[config.mk]
export PLATFORM = ihp-sg13g2
export DESIGN_NAME = tos_cache
export DESIGN_NICKNAME = d
export VERILOG_FILES = /design/src/rtl/tos_cache_pkg.sv /design/src/rtl/tos_guard.sv /design/src/rtl/tos_cache.sv
export SDC_FILE = /design/constraint.sdc
export NUM_CORES = 1
export LEC_CHECK = 0
export BUFFER_PORTS_ARGS = -buffer_cell sg13g2_buf_4
export CORE_MARGIN = 18
export CORE_UTILIZATION = 26
export CTS_BUF_LIST = sg13g2_buf_4 sg13g2_buf_8
export DETAILED_ROUTE_END_ITERATION = 12
export PLACE_DENSITY = 0.56
export RECOVER_POWER = 50
export SLEW_MARGIN = 15
export SYNTH_ARGS = -nofsm -noshare
export SYNTH_HDL_FRONTEND = slang
export SYNTH_SLANG_ARGS = --single-unit
[constraint.sdc]
create_clock -name clk -period 2.8 [get_ports clk]
set_input_delay 0.56 -clock clk [delete_from_list [all_inputs] [get_ports clk]]
set_output_delay 0.56 -clock clk [all_outputs]
set_load 0.01 [all_outputs]
[src/rtl/tos_cache_pkg.sv]
// rtl/tos_cache_pkg.sv - shared stack opcode definitions for the top-of-stack cache
// Contents: TOS_OP_W (opcode width) and tos_op_t (the 8 stack opcodes).
// Also imported by the instruction decoder and by the return-stack instance.
package tos_cache_pkg;

  localparam int TOS_OP_W = 3;

  typedef enum logic [TOS_OP_W-1:0] {
    OP_NOP     = 3'd0,
    OP_PUSH    = 3'd1,
    OP_DROP    = 3'd2,
    OP_DUP     = 3'd3,
    OP_SWAP    = 3'd4,
    OP_OVER    = 3'd5,
    OP_NIP     = 3'd6,
    OP_REPLACE = 3'd7
  } tos_op_t;

endpackage

[src/rtl/tos_guard.sv]
// rtl/tos_guard.sv - combinational depth guard for the top-of-stack cache
// Ports:
//   op      in   opcode for this cycle
//   depth   in   current element count, including T
//   legal   out  op may execute
//   set_ovf out  op would exceed the 2**saddr_width element capacity
//   set_unf out  op needs more elements than are present
module tos_guard
  import tos_cache_pkg::*;
#(
  parameter int saddr_width = 8
) (
  input  tos_op_t              op,
  input  logic [saddr_width:0] depth,
  output logic                 legal,
  output logic                 set_ovf,
  output logic                 set_unf
);

  localparam int DW = saddr_width + 1;
  localparam logic [saddr_width:0] CAP = DW'(1) << saddr_width;
  localparam logic [saddr_width:0] TWO = DW'(2);

  logic need_one;
  logic need_two;
  logic need_room;

  always_comb begin
    need_one  = 1'b0;
    need_two  = 1'b0;
    need_room = 1'b0;
    case (op)
      OP_PUSH: need_room = 1'b1;
      OP_DROP: need_one  = 1'b1;
      OP_DUP: begin
        need_one  = 1'b1;
        need_room = 1'b1;
      end
      OP_SWAP: need_two = 1'b1;
      OP_OVER: begin
        need_two  = 1'b1;
        need_room = 1'b1;
      end
      OP_NIP: need_two = 1'b1;
      default: ;
    endcase
  end

  assign set_unf = (need_one && (depth == '0)) || (need_two && (depth < TWO));
  assign set_ovf = need_room && (depth >= CAP);
  assign legal   = !set_unf && !set_ovf;

endmodule

[src/rtl/tos_cache.sv]
// rtl/tos_cache.sv - top-of-stack cache and stack-op sequencer
// Optional feature macro: STACK_GUARD_EN (depth counter, guards, sticky flags, clr_err).
// Ports:
//   clk, reset_n          clock, asynchronous active-low reset
//   wait_state            stall: T, depth and flags hold while high
//   op, din               stack opcode and operand for PUSH/REPLACE
//   T, N                  top of stack (registered), second element (= stk_Q)
//   stk_D, stk_dec,
//   stk_change, stk_update  write data / direction / SP enable / write enable to memory stack
//   stk_Q                 memory stack read data at current SP
//   depth                 element count including T
//   overflow, underflow   sticky guard flags; clr_err clears both
module tos_cache
  import tos_cache_pkg::*;
#(
  parameter int width       = 16,
  parameter int saddr_width = 8
) (
  input  logic                  clk,
  input  logic                  reset_n,
  input  logic                  wait_state,
  input  logic [TOS_OP_W-1:0]   op,
  input  logic [width-1:0]      din,
  output logic [width-1:0]      T,
  output logic [width-1:0]      N,
  output logic [width-1:0]      stk_D,
  output logic                  stk_dec,
  output logic                  stk_change,
  output logic                  stk_update,
  input  logic [width-1:0]      stk_Q,
  output logic [saddr_width:0]  depth,
  output logic                  overflow,
  output logic                  underflow,
  input  logic                  clr_err
);

  tos_op_t op_e;
  logic    legal;

  assign op_e  = tos_op_t'(op);
  assign N     = stk_Q;
  assign stk_D = T;

`ifdef STACK_GUARD_EN
  localparam logic [saddr_width:0] DEPTH_ONE = (saddr_width + 1)'(1);

  logic                 set_ovf;
  logic                 set_unf;
  logic [saddr_width:0] depth_q;
  logic                 ovf_q;
  logic                 unf_q;

  tos_guard #(
    .saddr_width(saddr_width)
  ) u_guard (
    .op      (op_e),
    .depth   (depth_q),
    .legal   (legal),
    .set_ovf (set_ovf),
    .set_unf (set_unf)
  );

  always_ff @(posedge clk or negedge reset_n) begin
    if (!reset_n) begin
      depth_q <= '0;
    end else if (!wait_state && legal) begin
      case (op_e)
        OP_PUSH, OP_DUP, OP_OVER: depth_q <= depth_q + DEPTH_ONE;
        OP_DROP, OP_NIP:          depth_q <= depth_q - DEPTH_ONE;
        default: ;
      endcase
    end
  end

  // A new fault in the same cycle as clr_err leaves its flag set.
  always_ff @(posedge clk or negedge reset_n) begin
    if (!reset_n) begin
      ovf_q <= 1'b0;
      unf_q <= 1'b0;
    end else if (!wait_state) begin
      ovf_q <= set_ovf || (ovf_q && !clr_err);
      unf_q <= set_unf || (unf_q && !clr_err);
    end
  end

  assign depth     = depth_q;
  assign overflow  = ovf_q;
  assign underflow = unf_q;
`else
  logic unused_clr_err;

  assign unused_clr_err = clr_err;
  assign legal          = 1'b1;
  assign depth          = '0;
  assign overflow       = 1'b0;
  assign underflow      = 1'b0;
`endif

  // Suppressed ops drive no stack controls so the memory stack's SP keeps
  // tracking depth.
  always_comb begin
    stk_change = 1'b0;
    stk_dec    = 1'b0;
    stk_update = 1'b0;
    if (legal) begin
      case (op_e)
        OP_PUSH, OP_DUP, OP_OVER: begin
          stk_change = 1'b1;
          stk_update = 1'b1;
        end
        OP_DROP, OP_NIP: begin
          stk_change = 1'b1;
          stk_dec    = 1'b1;
        end
        OP_SWAP: stk_update = 1'b1;
        default: ;
      endcase
    end
  end

  always_ff @(posedge clk or negedge reset_n) begin
    if (!reset_n) begin
      T <= '0;
    end else if (!wait_state && legal) begin
      case (op_e)
        OP_PUSH, OP_REPLACE:       T <= din;
        OP_DROP, OP_SWAP, OP_OVER: T <= stk_Q;
        default: ;
      endcase
    end
  end

endmodule

Word level (Yosys, flattened, before mapping)
Cells that the tools add are included.
- eq/ne operators: 7
- multiplexer cells: 4
- bitwise logic cells: 1
- reductions and logical operators: 7
- operators by type and width (operator ; count):
    $pmux W16 S2 ; 1
    $eq A3 B3 Y1 const B ; 4
    $eq A3 B2 Y1 const B ; 2
    $reduce_or A5 Y1 ; 1
    $reduce_or A2 Y1 ; 2
    $reduce_or A4 Y1 ; 1
    $eq A3 B1 Y1 const B ; 1
    $mux W1 ; 3
    $reduce_or A3 Y1 ; 1
    $reduce_and A2 Y1 ; 1
    $reduce_bool A2 Y1 ; 1
    $not A1 Y1 ; 1
- bits in registers: 16
- output and inout port bits: 62
- logic and storage cells: 20

Logic depth before layout (Yosys ltp)
Gate-level depths: netlist of run 1.
- word-level depth: 4
- mapped depth: 6
- mapped depth without buffers: 4

Least setup slack after synthesis of run 1
No wires, ideal clock.
- path kind: input-to-reg
- from: input port op[0]
- to: register T[10]
- library setup time: 0.122 ns
- arrival time: 1.212 ns
- data required time: 2.678 ns
- path slack: 1.466 ns
- cell stages on the path: 6
- path buffers: 2
- path through: nand2b_1 -> o21ai_1 -> buf_8 -> buf_16 -> mux2_1 -> mux2_1
- longest elaborated chain between the ends: 4
- elaborated cells between the ends (all ways): 10
- classes of those cells: eq/ne (5); mux (1); reduce/logical (4)
- RTL lines (what ; RTL line ; text):
    start: declaration ; tos_cache.sv:22 ; input logic [TOS_OP_W-1:0] op,
    $eq A3 B2 Y1, or another cell as far along ; tos_cache.sv:125 ; case (op_e)
    $reduce_or A3 Y1 / $reduce_or A2 Y1 (equally long branches) ; tos_cache.sv:125 ;
    $reduce_bool A2 Y1 (no source line) ; -- ;
    $reduce_and A2 Y1 (no source line) ; -- ;
    end signal: assignment ; tos_cache.sv:126 ; OP_PUSH, OP_REPLACE: T <= din;
    end signal: assignment ; tos_cache.sv:127 ; OP_DROP, OP_SWAP, OP_OVER: T <= stk_Q;
    end: declaration ; tos_cache.sv:24 ; output logic [width-1:0] T,
Several ways; a longest one is shown, not always the timed one.
A chain may end at the register's enable or synchronous reset.

Final worst setup path of run 1
- from: input port op[0]
- to: register T[0]
Same word-level chain as after synthesis.

==> results of run 1 <==
cell families (layout without fill, tap and decap cells):
family                    count (synthesis)  in the layout  synth area share [%]
buffers and inverters                    50            102                  22.7
xor gates and xnor gates                  1              1                 0.757
AOI/OAI and AO/OA                         4              4                  1.89
other                                     1             11                 0.378
and+or+nand+nor                           5              5                  2.55
DFF                                      16             16                  40.9
muxes                                    32             32                  30.8
layout by cell type, fill, tap and decap left out, types with 2 or more instances in the layout:
| cell | instances |
|---|---|
| buf_4 | 67 |
| mux2_1 | 26 |
| dlygate4sd2_1 | 20 |
| dfrbpq_1 | 16 |
| buf_1 | 12 |
| tielo | 11 |
| mux2_2 | 6 |
| inv_1 | 3 |
| o21ai_1 | 3 |
| nand2b_1 | 2 |
report_power, final:
part,switching [mW],internal [mW]
clock network,0.0500,0.0653
logic,0.0870,0.147
registers,0.0198,0.364
layout make-up:
cell class | count | share of cell area (%)
sequential | 16 | 26.8
clock buffer | 5 | 2.48
timing repair buffer | 94 | 43.7
inverter | 3 | 0.559
tie | 11 | 2.73
multi-input combinational | 42 | 23.7
final timing paths:
| check | slack, ns | to | cells past startpoint |
|---|---|---|---|
| worst max-delay path | 1.14 | T[0] | 6 |
| worst min-delay path | 0.32 | T[1] | 1 |
| worst max register to register | 2.34 | T[10] | 1 |
| worst min register to register | 0.32 | T[1] | 1 |
| max in group asynchronous | 1.93 | T[14] | 2 |
| min in group asynchronous | 0.58 | T[11] | 1 |
per-stage QoR:
stage | area, um^2 | util, % | total power, mW | setup slack [ns]
3_3_place_gp | 2890 | 40.7 | 0.646 | 0.915
5_1_grt | 2920 | 41.1 | 0.769 | 0.990
6_report | 2920 | 41.1 | 0.733 | 1.14
3_5_place_dp | 2890 | 40.7 | 0.649 | 0.893
4_1_cts | 2960 | 41.7 | 0.767 | 1.09
2_1_floorplan | 1990 | - | 0.502 | 1.47
synthesized netlist by cell type (2+ instances only):
master     n  area [um^2]
buf_1     43          312
o21ai_1    3         27.2
mux2_1    26          472
inv_1      3         16.3
buf_8      2         47.2
nand2b_1   2         18.1
mux2_2     6          120
dfrbpq_1  16          784
layer usage:
| metal | track usage, % | wire, um | vias to the layer above | part of all wire, % |
|---|---|---|---|---|
| Metal3 | 8.60 | 2730 | 0 | 52 |
| Metal2 | 10.7 | 2570 | 381 | 48 |
| Metal1 | - | - | 449 | - |
| Metal4 | 0 | 0 | 0 | 0 |
| Metal5 | 0 | 0 | - | 0 |
==> flow_metrics.tcl, run 1 <==
set metrics [dict create \
    cts_buffer_depth 2 \
    initial_core_util_pct 27.0 \
    reg_top3 "T x16" \
    antenna_cells 0 \
    synth_area_mm2 0.00192 \
    crit_slowest_cell "o21ai_1" \
    tritoncts "built" \
    netlist_instances 109 \
    drv_cap 0 \
    hold_buffers 0 \
    die_w_um 122 \
    period_needed_ns 1.66 \
    core_area_mm2 0.00711 \
    wire_per_inst_um 31.0 \
    antenna_found_initial 0 \
    tightest_slew_ns 0.412 \
    regMostFlops "T" \
    crit_fanout 8 \
    critical_path_buf_inv_count 2 \
    hold_viol 0 \
    synth_cell_types 16 \
    final_nets 212 \
    drtIter0Drc 16 \
    grt_usage_pct 4.78 \
    first_global_vias 951 \
    dp_hpwl_mm 4.73 \
    rows 22 \
    cts-resized-gates 0 \
    final_cells 171 \
    largest_register_ffs 16 \
    synth-seq-cells 16 \
    viasPerCell 4.85 \
    dieArea_mm2 0.0149 \
    slew_viol_final 0 \
    drv_fanout 0 \
    clk_pin_slew_ns 0.04 \
    gp_congestion 0.563 \
    crit_chain "buf_4 -> nand2b_1 -> o21ai_1 -> buf_1 -> mux2_2 -> mux2_1" \
    post-cts-setup-buffer-count 0 \
    fin_skew_ns 0 \
    powerDensity_mw_per_mm2 251 \
    firstDrtPassIters 3 \
    cp.arrival_ns 1.73 \
    ys.flop_type "dfrbpq_1" \
    hold_class "register to register" \
    h-tree-depth 2 \
    slowest_delay_ns 0.35 \
    critPathLaunch "op[0]" \
    multi_input_area_um2 691 \
    drtAntennaViolNets 0 \
    yosysSeqAreaShare_pct 40.9 \
    overflow 0 \
    grt_max_degree 9 \
    critPathKind "input port to register" \
    status "completed" \
    tns_ns 0 \
    start_kind "input port" \
    worstReg2RegStart "T[10]" \
    hp-start "T[1]" \
    clock_tree.root_cell "buf_4" \
    crit_family "buffers and inverters" \
    cp.required_ns 2.87 \
    tapCellCount 0 \
    relSlewSlack_pct 83.6 \
    post_route_cells_drive_above_1_share_pct 43.3 \
    drc 0 \
    cts_buffers 5 \
    clock.fmax_mhz 602 \
    avgSynthCellArea_um2 17.6 \
    routed_wl_mm 5.30 \
    yosysWarnings 1 \
    rsz0062_at_grt "false" \
    endpoint_kind "register" \
    vias 830 \
    areaGrowthSynthToFinish_pct 52.3 \
    regArea_um2 784 \
    portBuffers 88 \
    clock_sinks 16 \
    fillers 436 \
    io_pins 101 \
    ir_worst_vdd_uv 1470 \
    finalCritPeriodShare_pct 59.3 \
    setup_viol 0 \
    hold_ws_ns 0.322 \
    clk_latency_ns 0.18 \
    dp_cells 166 \
    grt_first_pass_wirelength_mm 7.47 \
    leakage_nw 286 \
    die_height_um 122 \
]
(Power assumes the default switching activity.)
==> run 2, diff against run 1 <==
Clock period 2.8 ns to 1.6 ns, I/O delays scaled along.
==> flow_metrics.tcl, run 2 (synthesis results as in run 1) <==
set metrics [dict create \
    status "completed" \
    slowest_delay_ns 0.21 \
    clock.fmax_mhz 857 \
    tightest_slew_ns 0.223 \
    initial_core_util_pct 27.0 \
    powerDensity_mw_per_mm2 453 \
    regMostFlops "T" \
    intPower_mw 1.02 \
    die_w_um 122 \
    clock_sinks 16 \
    drtAntennaViolNets 0 \
    io_pins 101 \
    first_global_vias 971 \
    rsz0062_at_grt "false" \
    final_nets 214 \
    firstDrtPassIters 3 \
    relSlewSlack_pct 91.1 \
    reg_top3 "T x16" \
    drtIter0Drc 26 \
    drc 0 \
    layout_common_cells "buf_4, mux2_1, buf_1" \
    clock_tree.root_cell "buf_4" \
    rows 22 \
    slew_viol_final 0 \
    vias 818 \
    post_route_cells_drive_above_1_share_pct 43.9 \
    grt_first_pass_wirelength_mm 7.32 \
    critical_path_buf_inv_count 2 \
    crit_family "multiplexers" \
    hold_viol 0 \
    crit_fanout 7 \
    tapCellCount 0 \
    clk_latency_ns 0.18 \
    dp_hpwl_mm 4.69 \
    finalCritPeriodShare_pct 72.9 \
    die_height_um 122 \
    areaGrowthSynthToFinish_pct 48.7 \
    core_area_mm2 0.00711 \
    wire_per_inst_um 29.8 \
    drv_fanout 0 \
    routed_wl_mm 5.16 \
    drv_cap 0 \
    clk_pin_slew_ns 0.03 \
    crit_chain "buf_4 -> nand2b_1 -> o21ai_1 -> buf_2 -> mux2_2 -> mux2_1" \
    hold_class "register to register" \
    worstReg2RegStart "T[0]" \
    h-tree-depth 2 \
    largest_register_ffs 16 \
    post-cts-setup-buffer-count 0 \
    hp-start "T[4]" \
    period_needed_ns 1.17 \
    cts_buffer_depth 2 \
    portBuffers 88 \
    endpoint_kind "register" \
    leakage_nw 286 \
    tns_ns 0 \
    grt_max_degree 9 \
    tritoncts "built" \
    gp_congestion 0.564 \
    setup_viol 0 \
    start_kind "input port" \
    p_sw_mw 0.274 \
    overflow 0 \
    crit_slowest_cell "o21ai_1" \
    power_mw 1.29 \
    clockPowerShare_pct 15.6 \
    antenna_found_initial 0 \
    layout_commonest_cell "buf_4" \
    power.share.switching_pct 21.2 \
    ir_worst_vdd_uv 826 \
    power_frac_seq_pct 52.3 \
    fin_skew_ns 0 \
    critPathKind "input port to register" \
    dieArea_mm2 0.0149 \
    hold_buffers 0 \
    critPathLaunch "op[0]" \
    combPwrFrac_pct 32.2 \
    grt_usage_pct 4.71 \
    antenna_cells 0 \
    cts_buffers 5 \
    viasPerCell 4.73 \
    cts-resized-gates 0 \
    cp.arrival_ns 1.23 \
    cp.required_ns 1.66 \
]
-- run 2: changes by cell type in the layout (fill, tap and decap cells not counted) --
cell           delta
buf_1            +12
dlygate4sd2_1    -12
buf_2             +2
-- run 2: layout make-up --
class                           instances  area, um^2
Timing Repair Buffer                   96        1210
Clock buffer                            5        72.6
Inverter                                3        16.3
Sequential cell                        16         784
Tie cell                               11        79.8
Multi-Input combinational cell         42         691
Fill cell                             462        4250
-- run 2: stage by stage --
stage / hold slack, ns / setup slack (ns) / util (%) / cells / cell area [um^2]
5_1_grt: 0.327 / 0.352 / 40.1 / 173 / 2850
2_1_floorplan: 0.333 / 0.506 / - / 119 / 1990
6_report: 0.323 / 0.433 / 40.1 / 173 / 2850
3_5_place_dp: 0.330 / 0.197 / 41.0 / 168 / 2910
4_1_cts: 0.308 / 0.386 / 42.0 / 173 / 2980
3_3_place_gp: 0.325 / 0.226 / 41.0 / 168 / 2910
-- run 2: per-layer routing --
| metal | wire (um) | vias to the layer above | track usage, % |
|---|---|---|---|
| Metal5 | 0 | - | 0 |
| Metal1 | - | 450 | - |
| Metal3 | 2670 | 0 | 8.60 |
| Metal4 | 0 | 0 | 0 |
| Metal2 | 2490 | 368 | 10.4 |
-- run 2: final timing paths --
check / to / slack (ns) / cells past startpoint
worst max-delay path: T[0] / 0.43 / 6
worst min-delay path: T[4] / 0.32 / 1
worst max register to register: T[0] / 1.16 / 1
worst min register to register: T[4] / 0.32 / 1
max in group asynchronous: T[14] / 0.99 / 2
min in group asynchronous: T[11] / 0.33 / 1
-- run 2: power groups by stage --
| stage | Combinational [mW] | Clock (mW) | Sequential (mW) |
|---|---|---|---|
| CTS | 0.450 | 0.204 | 0.683 |
| global route | 0.448 | 0.221 | 0.688 |
| floorplan | 0.193 | 0 | 0.686 |
| global placement | 0.448 | 0 | 0.684 |
| finish | 0.416 | 0.201 | 0.676 |
| detailed placement | 0.448 | 0 | 0.688 |
==> run 3, diff against run 2 <==
Settings changed: ABC_AREA set to 1, PLACE_DENSITY 0.56 to 0.54.
Clock period 1.6 ns to 1.1 ns, I/O delays scaled along.
==> flow_metrics.tcl, run 3 <==
set metrics [dict create \
    place_area_mm2 0.00315 \
    reg2reg_depth 2 \
    relSlewSlack_pct 91.2 \
    grt_usage_pct 5.21 \
    final_nets 285 \
    tritoncts "built" \
    hold_end "T[5]" \
    setup_viol 0 \
    status "completed" \
    synth-seq-cells 16 \
    layout_common_cells "nand2_1, buf_4, buf_1" \
    period_needed_ns 0.896 \
    post_route_cells_drive_above_1_share_pct 36.1 \
    yosysWarnings 1 \
    cp.required_ns 1.17 \
    ir_worst_vdd_uv 7590 \
    synthTopCellsByCount "nand2_1, buf_1, dfrbpq_1, nand3_1, nand2_2" \
    tapCellCount 0 \
    start_kind "input port" \
    dieArea_mm2 0.0157 \
    endpoint_kind "register" \
    avgSynthCellArea_um2 11.7 \
    fin_area_mm2 0.00309 \
    rrSetupSlack_ns 0.67 \
    core_area_mm2 0.00772 \
    overflow 0 \
    fillers 530 \
    rows 23 \
    firstDrtPassIters 3 \
    antenna_found_initial 0 \
    rsz0062_at_grt "false" \
    initial_core_util_pct 26.8 \
    cpMostUsedCell "nand2_1" \
    io_pins 101 \
    yosysSeqAreaShare_pct 37.9 \
    portBuffers 88 \
    areaGrowthSynthToFinish_pct 49.4 \
    largest_register_ffs 16 \
    worstReg2RegStart "T[13]" \
    crit_fanout 6 \
    finalCritPeriodShare_pct 81.5 \
    netlist_instances 177 \
    die_w_um 125 \
    hold_depth 4 \
    critPathKind "input port to register" \
    crit_slowest_cell "buf_2" \
    hold_viol 0 \
    grt_first_pass_wirelength_mm 8.79 \
    vias 1125 \
    cp.arrival_ns 0.96 \
    drv_fanout 0 \
    grt_max_degree 9 \
    drtAntennaViolNets 0 \
    yosys.area.top_type "dfrbpq_1" \
    synth_area_mm2 0.00207 \
    powerDensity_mw_per_mm2 581 \
    slew_viol_final 0 \
    clk_pin_slew_ns 0.04 \
    tightest_slew_ns 0.220 \
    hp-start "wait_state" \
    post-cts-setup-buffer-count 0 \
    cts_buffer_depth 2 \
    die_height_um 125 \
    reg2reg_to "T[13]" \
    critical_path_buf_inv_count 3 \
    drv_cap 0 \
    layout_commonest_cell "nand2_1" \
    gp_congestion 0.537 \
    viasPerCell 4.61 \
    hold_buffers 0 \
    dp_hpwl_mm 5.23 \
    crit_chain "buf_4 -> inv_4 -> nand2_1 -> nand2_2 -> nand2_2 -> nand2_1 -> nand2_2 -> buf_2 -> nand2_1 -> nand2_1" \
    yosysTopAreaCellShare_pct 37.9 \
    fin_skew_ns 0 \
    tns_ns 0 \
    path_depth 10 \
    clock.fmax_mhz 1120 \
    cts_buffers 5 \
    synth_area_leaders "dfrbpq_1, nand2_1, buf_1" \
    hold_class "input port to register" \
    drtIter0Drc 37 \
    cts-resized-gates 0 \
    synth_most_common_cell "nand2_1" \
    slowest_delay_ns 0.13 \
    leakage_nw 305 \
    h-tree-depth 2 \
    clk_latency_ns 0.18 \
    wire_per_inst_um 24.2 \
    reg_top3 "T x16" \
    antenna_cells 0 \
    regMostFlops "T" \
    clock_sinks 16 \
    clock_tree.root_cell "buf_4" \
    crit_family "simple AND/OR/NAND/NOR gates" \
    drc 0 \
    first_global_vias 1206 \
    ys.flop_type "dfrbpq_1" \
    routed_wl_mm 5.91 \
    synth_cell_types 14 \
]
==> run 3: worst max path at each step <==
stage	startpoint	to
global route	op[0]	T[13]
global placement	op[0]	T[11]
finish	op[0]	T[0]
CTS	op[0]	T[12]
detailed placement	op[0]	T[3]
floorplan	op[0]	T[10]
==> run 3: layout make-up <==
type | instances | area, um^2 | share of cell area (%)
Clock buffer | 5 | 72.6 | 2.35
Inverter | 6 | 38.1 | 1.23
Multi-Input combinational cell | 106 | 862 | 27.9
Sequential cell | 16 | 784 | 25.4
Tie cell | 11 | 79.8 | 2.58
Timing Repair Buffer | 100 | 1250 | 40.6
==> run 3: worst min-delay path, delay by kind of cell <==
family | cells | cell delay, ns
buffers and inverters | 1 | 0.07
AND/OR/NAND/NOR | 2 | 0.08
AO/OA/AOI/OAI | 1 | 0.05
==> run 3: power by group <==
group	internal, mW	switching, mW	total (mW)
Combinational	0.308	0.234	0.542
Sequential	0.905	0.0538	0.959
Clock	0.166	0.129	0.295
Total	1.38	0.417	1.80
==> run 3: routing by layer <==
| layer | part of all wire [%] | global-route usage [%] | wire length (um) | vias to the layer above |
|---|---|---|---|---|
| Metal5 | 0 | 0 | 0 | - |
| Metal1 | - | - | - | 645 |
| Metal3 | 41 | 7.49 | 2430 | 0 |
| Metal2 | 59 | 14.2 | 3490 | 480 |
| Metal4 | 0 | 0 | 0 | 0 |
==> run 3: cell families after synthesis <==
kind of cell    share of synthesized area, %
flops                                   37.9
simple gates                            39.8
compound gates                          2.02
other cells                            0.351
buf+inv                                 19.9
==> run 3: through the flow <==
| step | setup WS, ns | instances | util [%] | hold slack (ns) | total power, mW |
|---|---|---|---|---|---|
| global placement | 0.0593 | 239 | 40.8 | 0.299 | 1.55 |
| CTS | 0.232 | 244 | 41.7 | 0.245 | 1.86 |
| detailed placement | 0.0400 | 239 | 40.8 | 0.301 | 1.55 |
| global route | 0.111 | 244 | 40.0 | 0.272 | 1.89 |
| finish | 0.204 | 244 | 40.0 | 0.262 | 1.80 |
| floorplan | 0.170 | 187 | - | 0.306 | 1.20 |
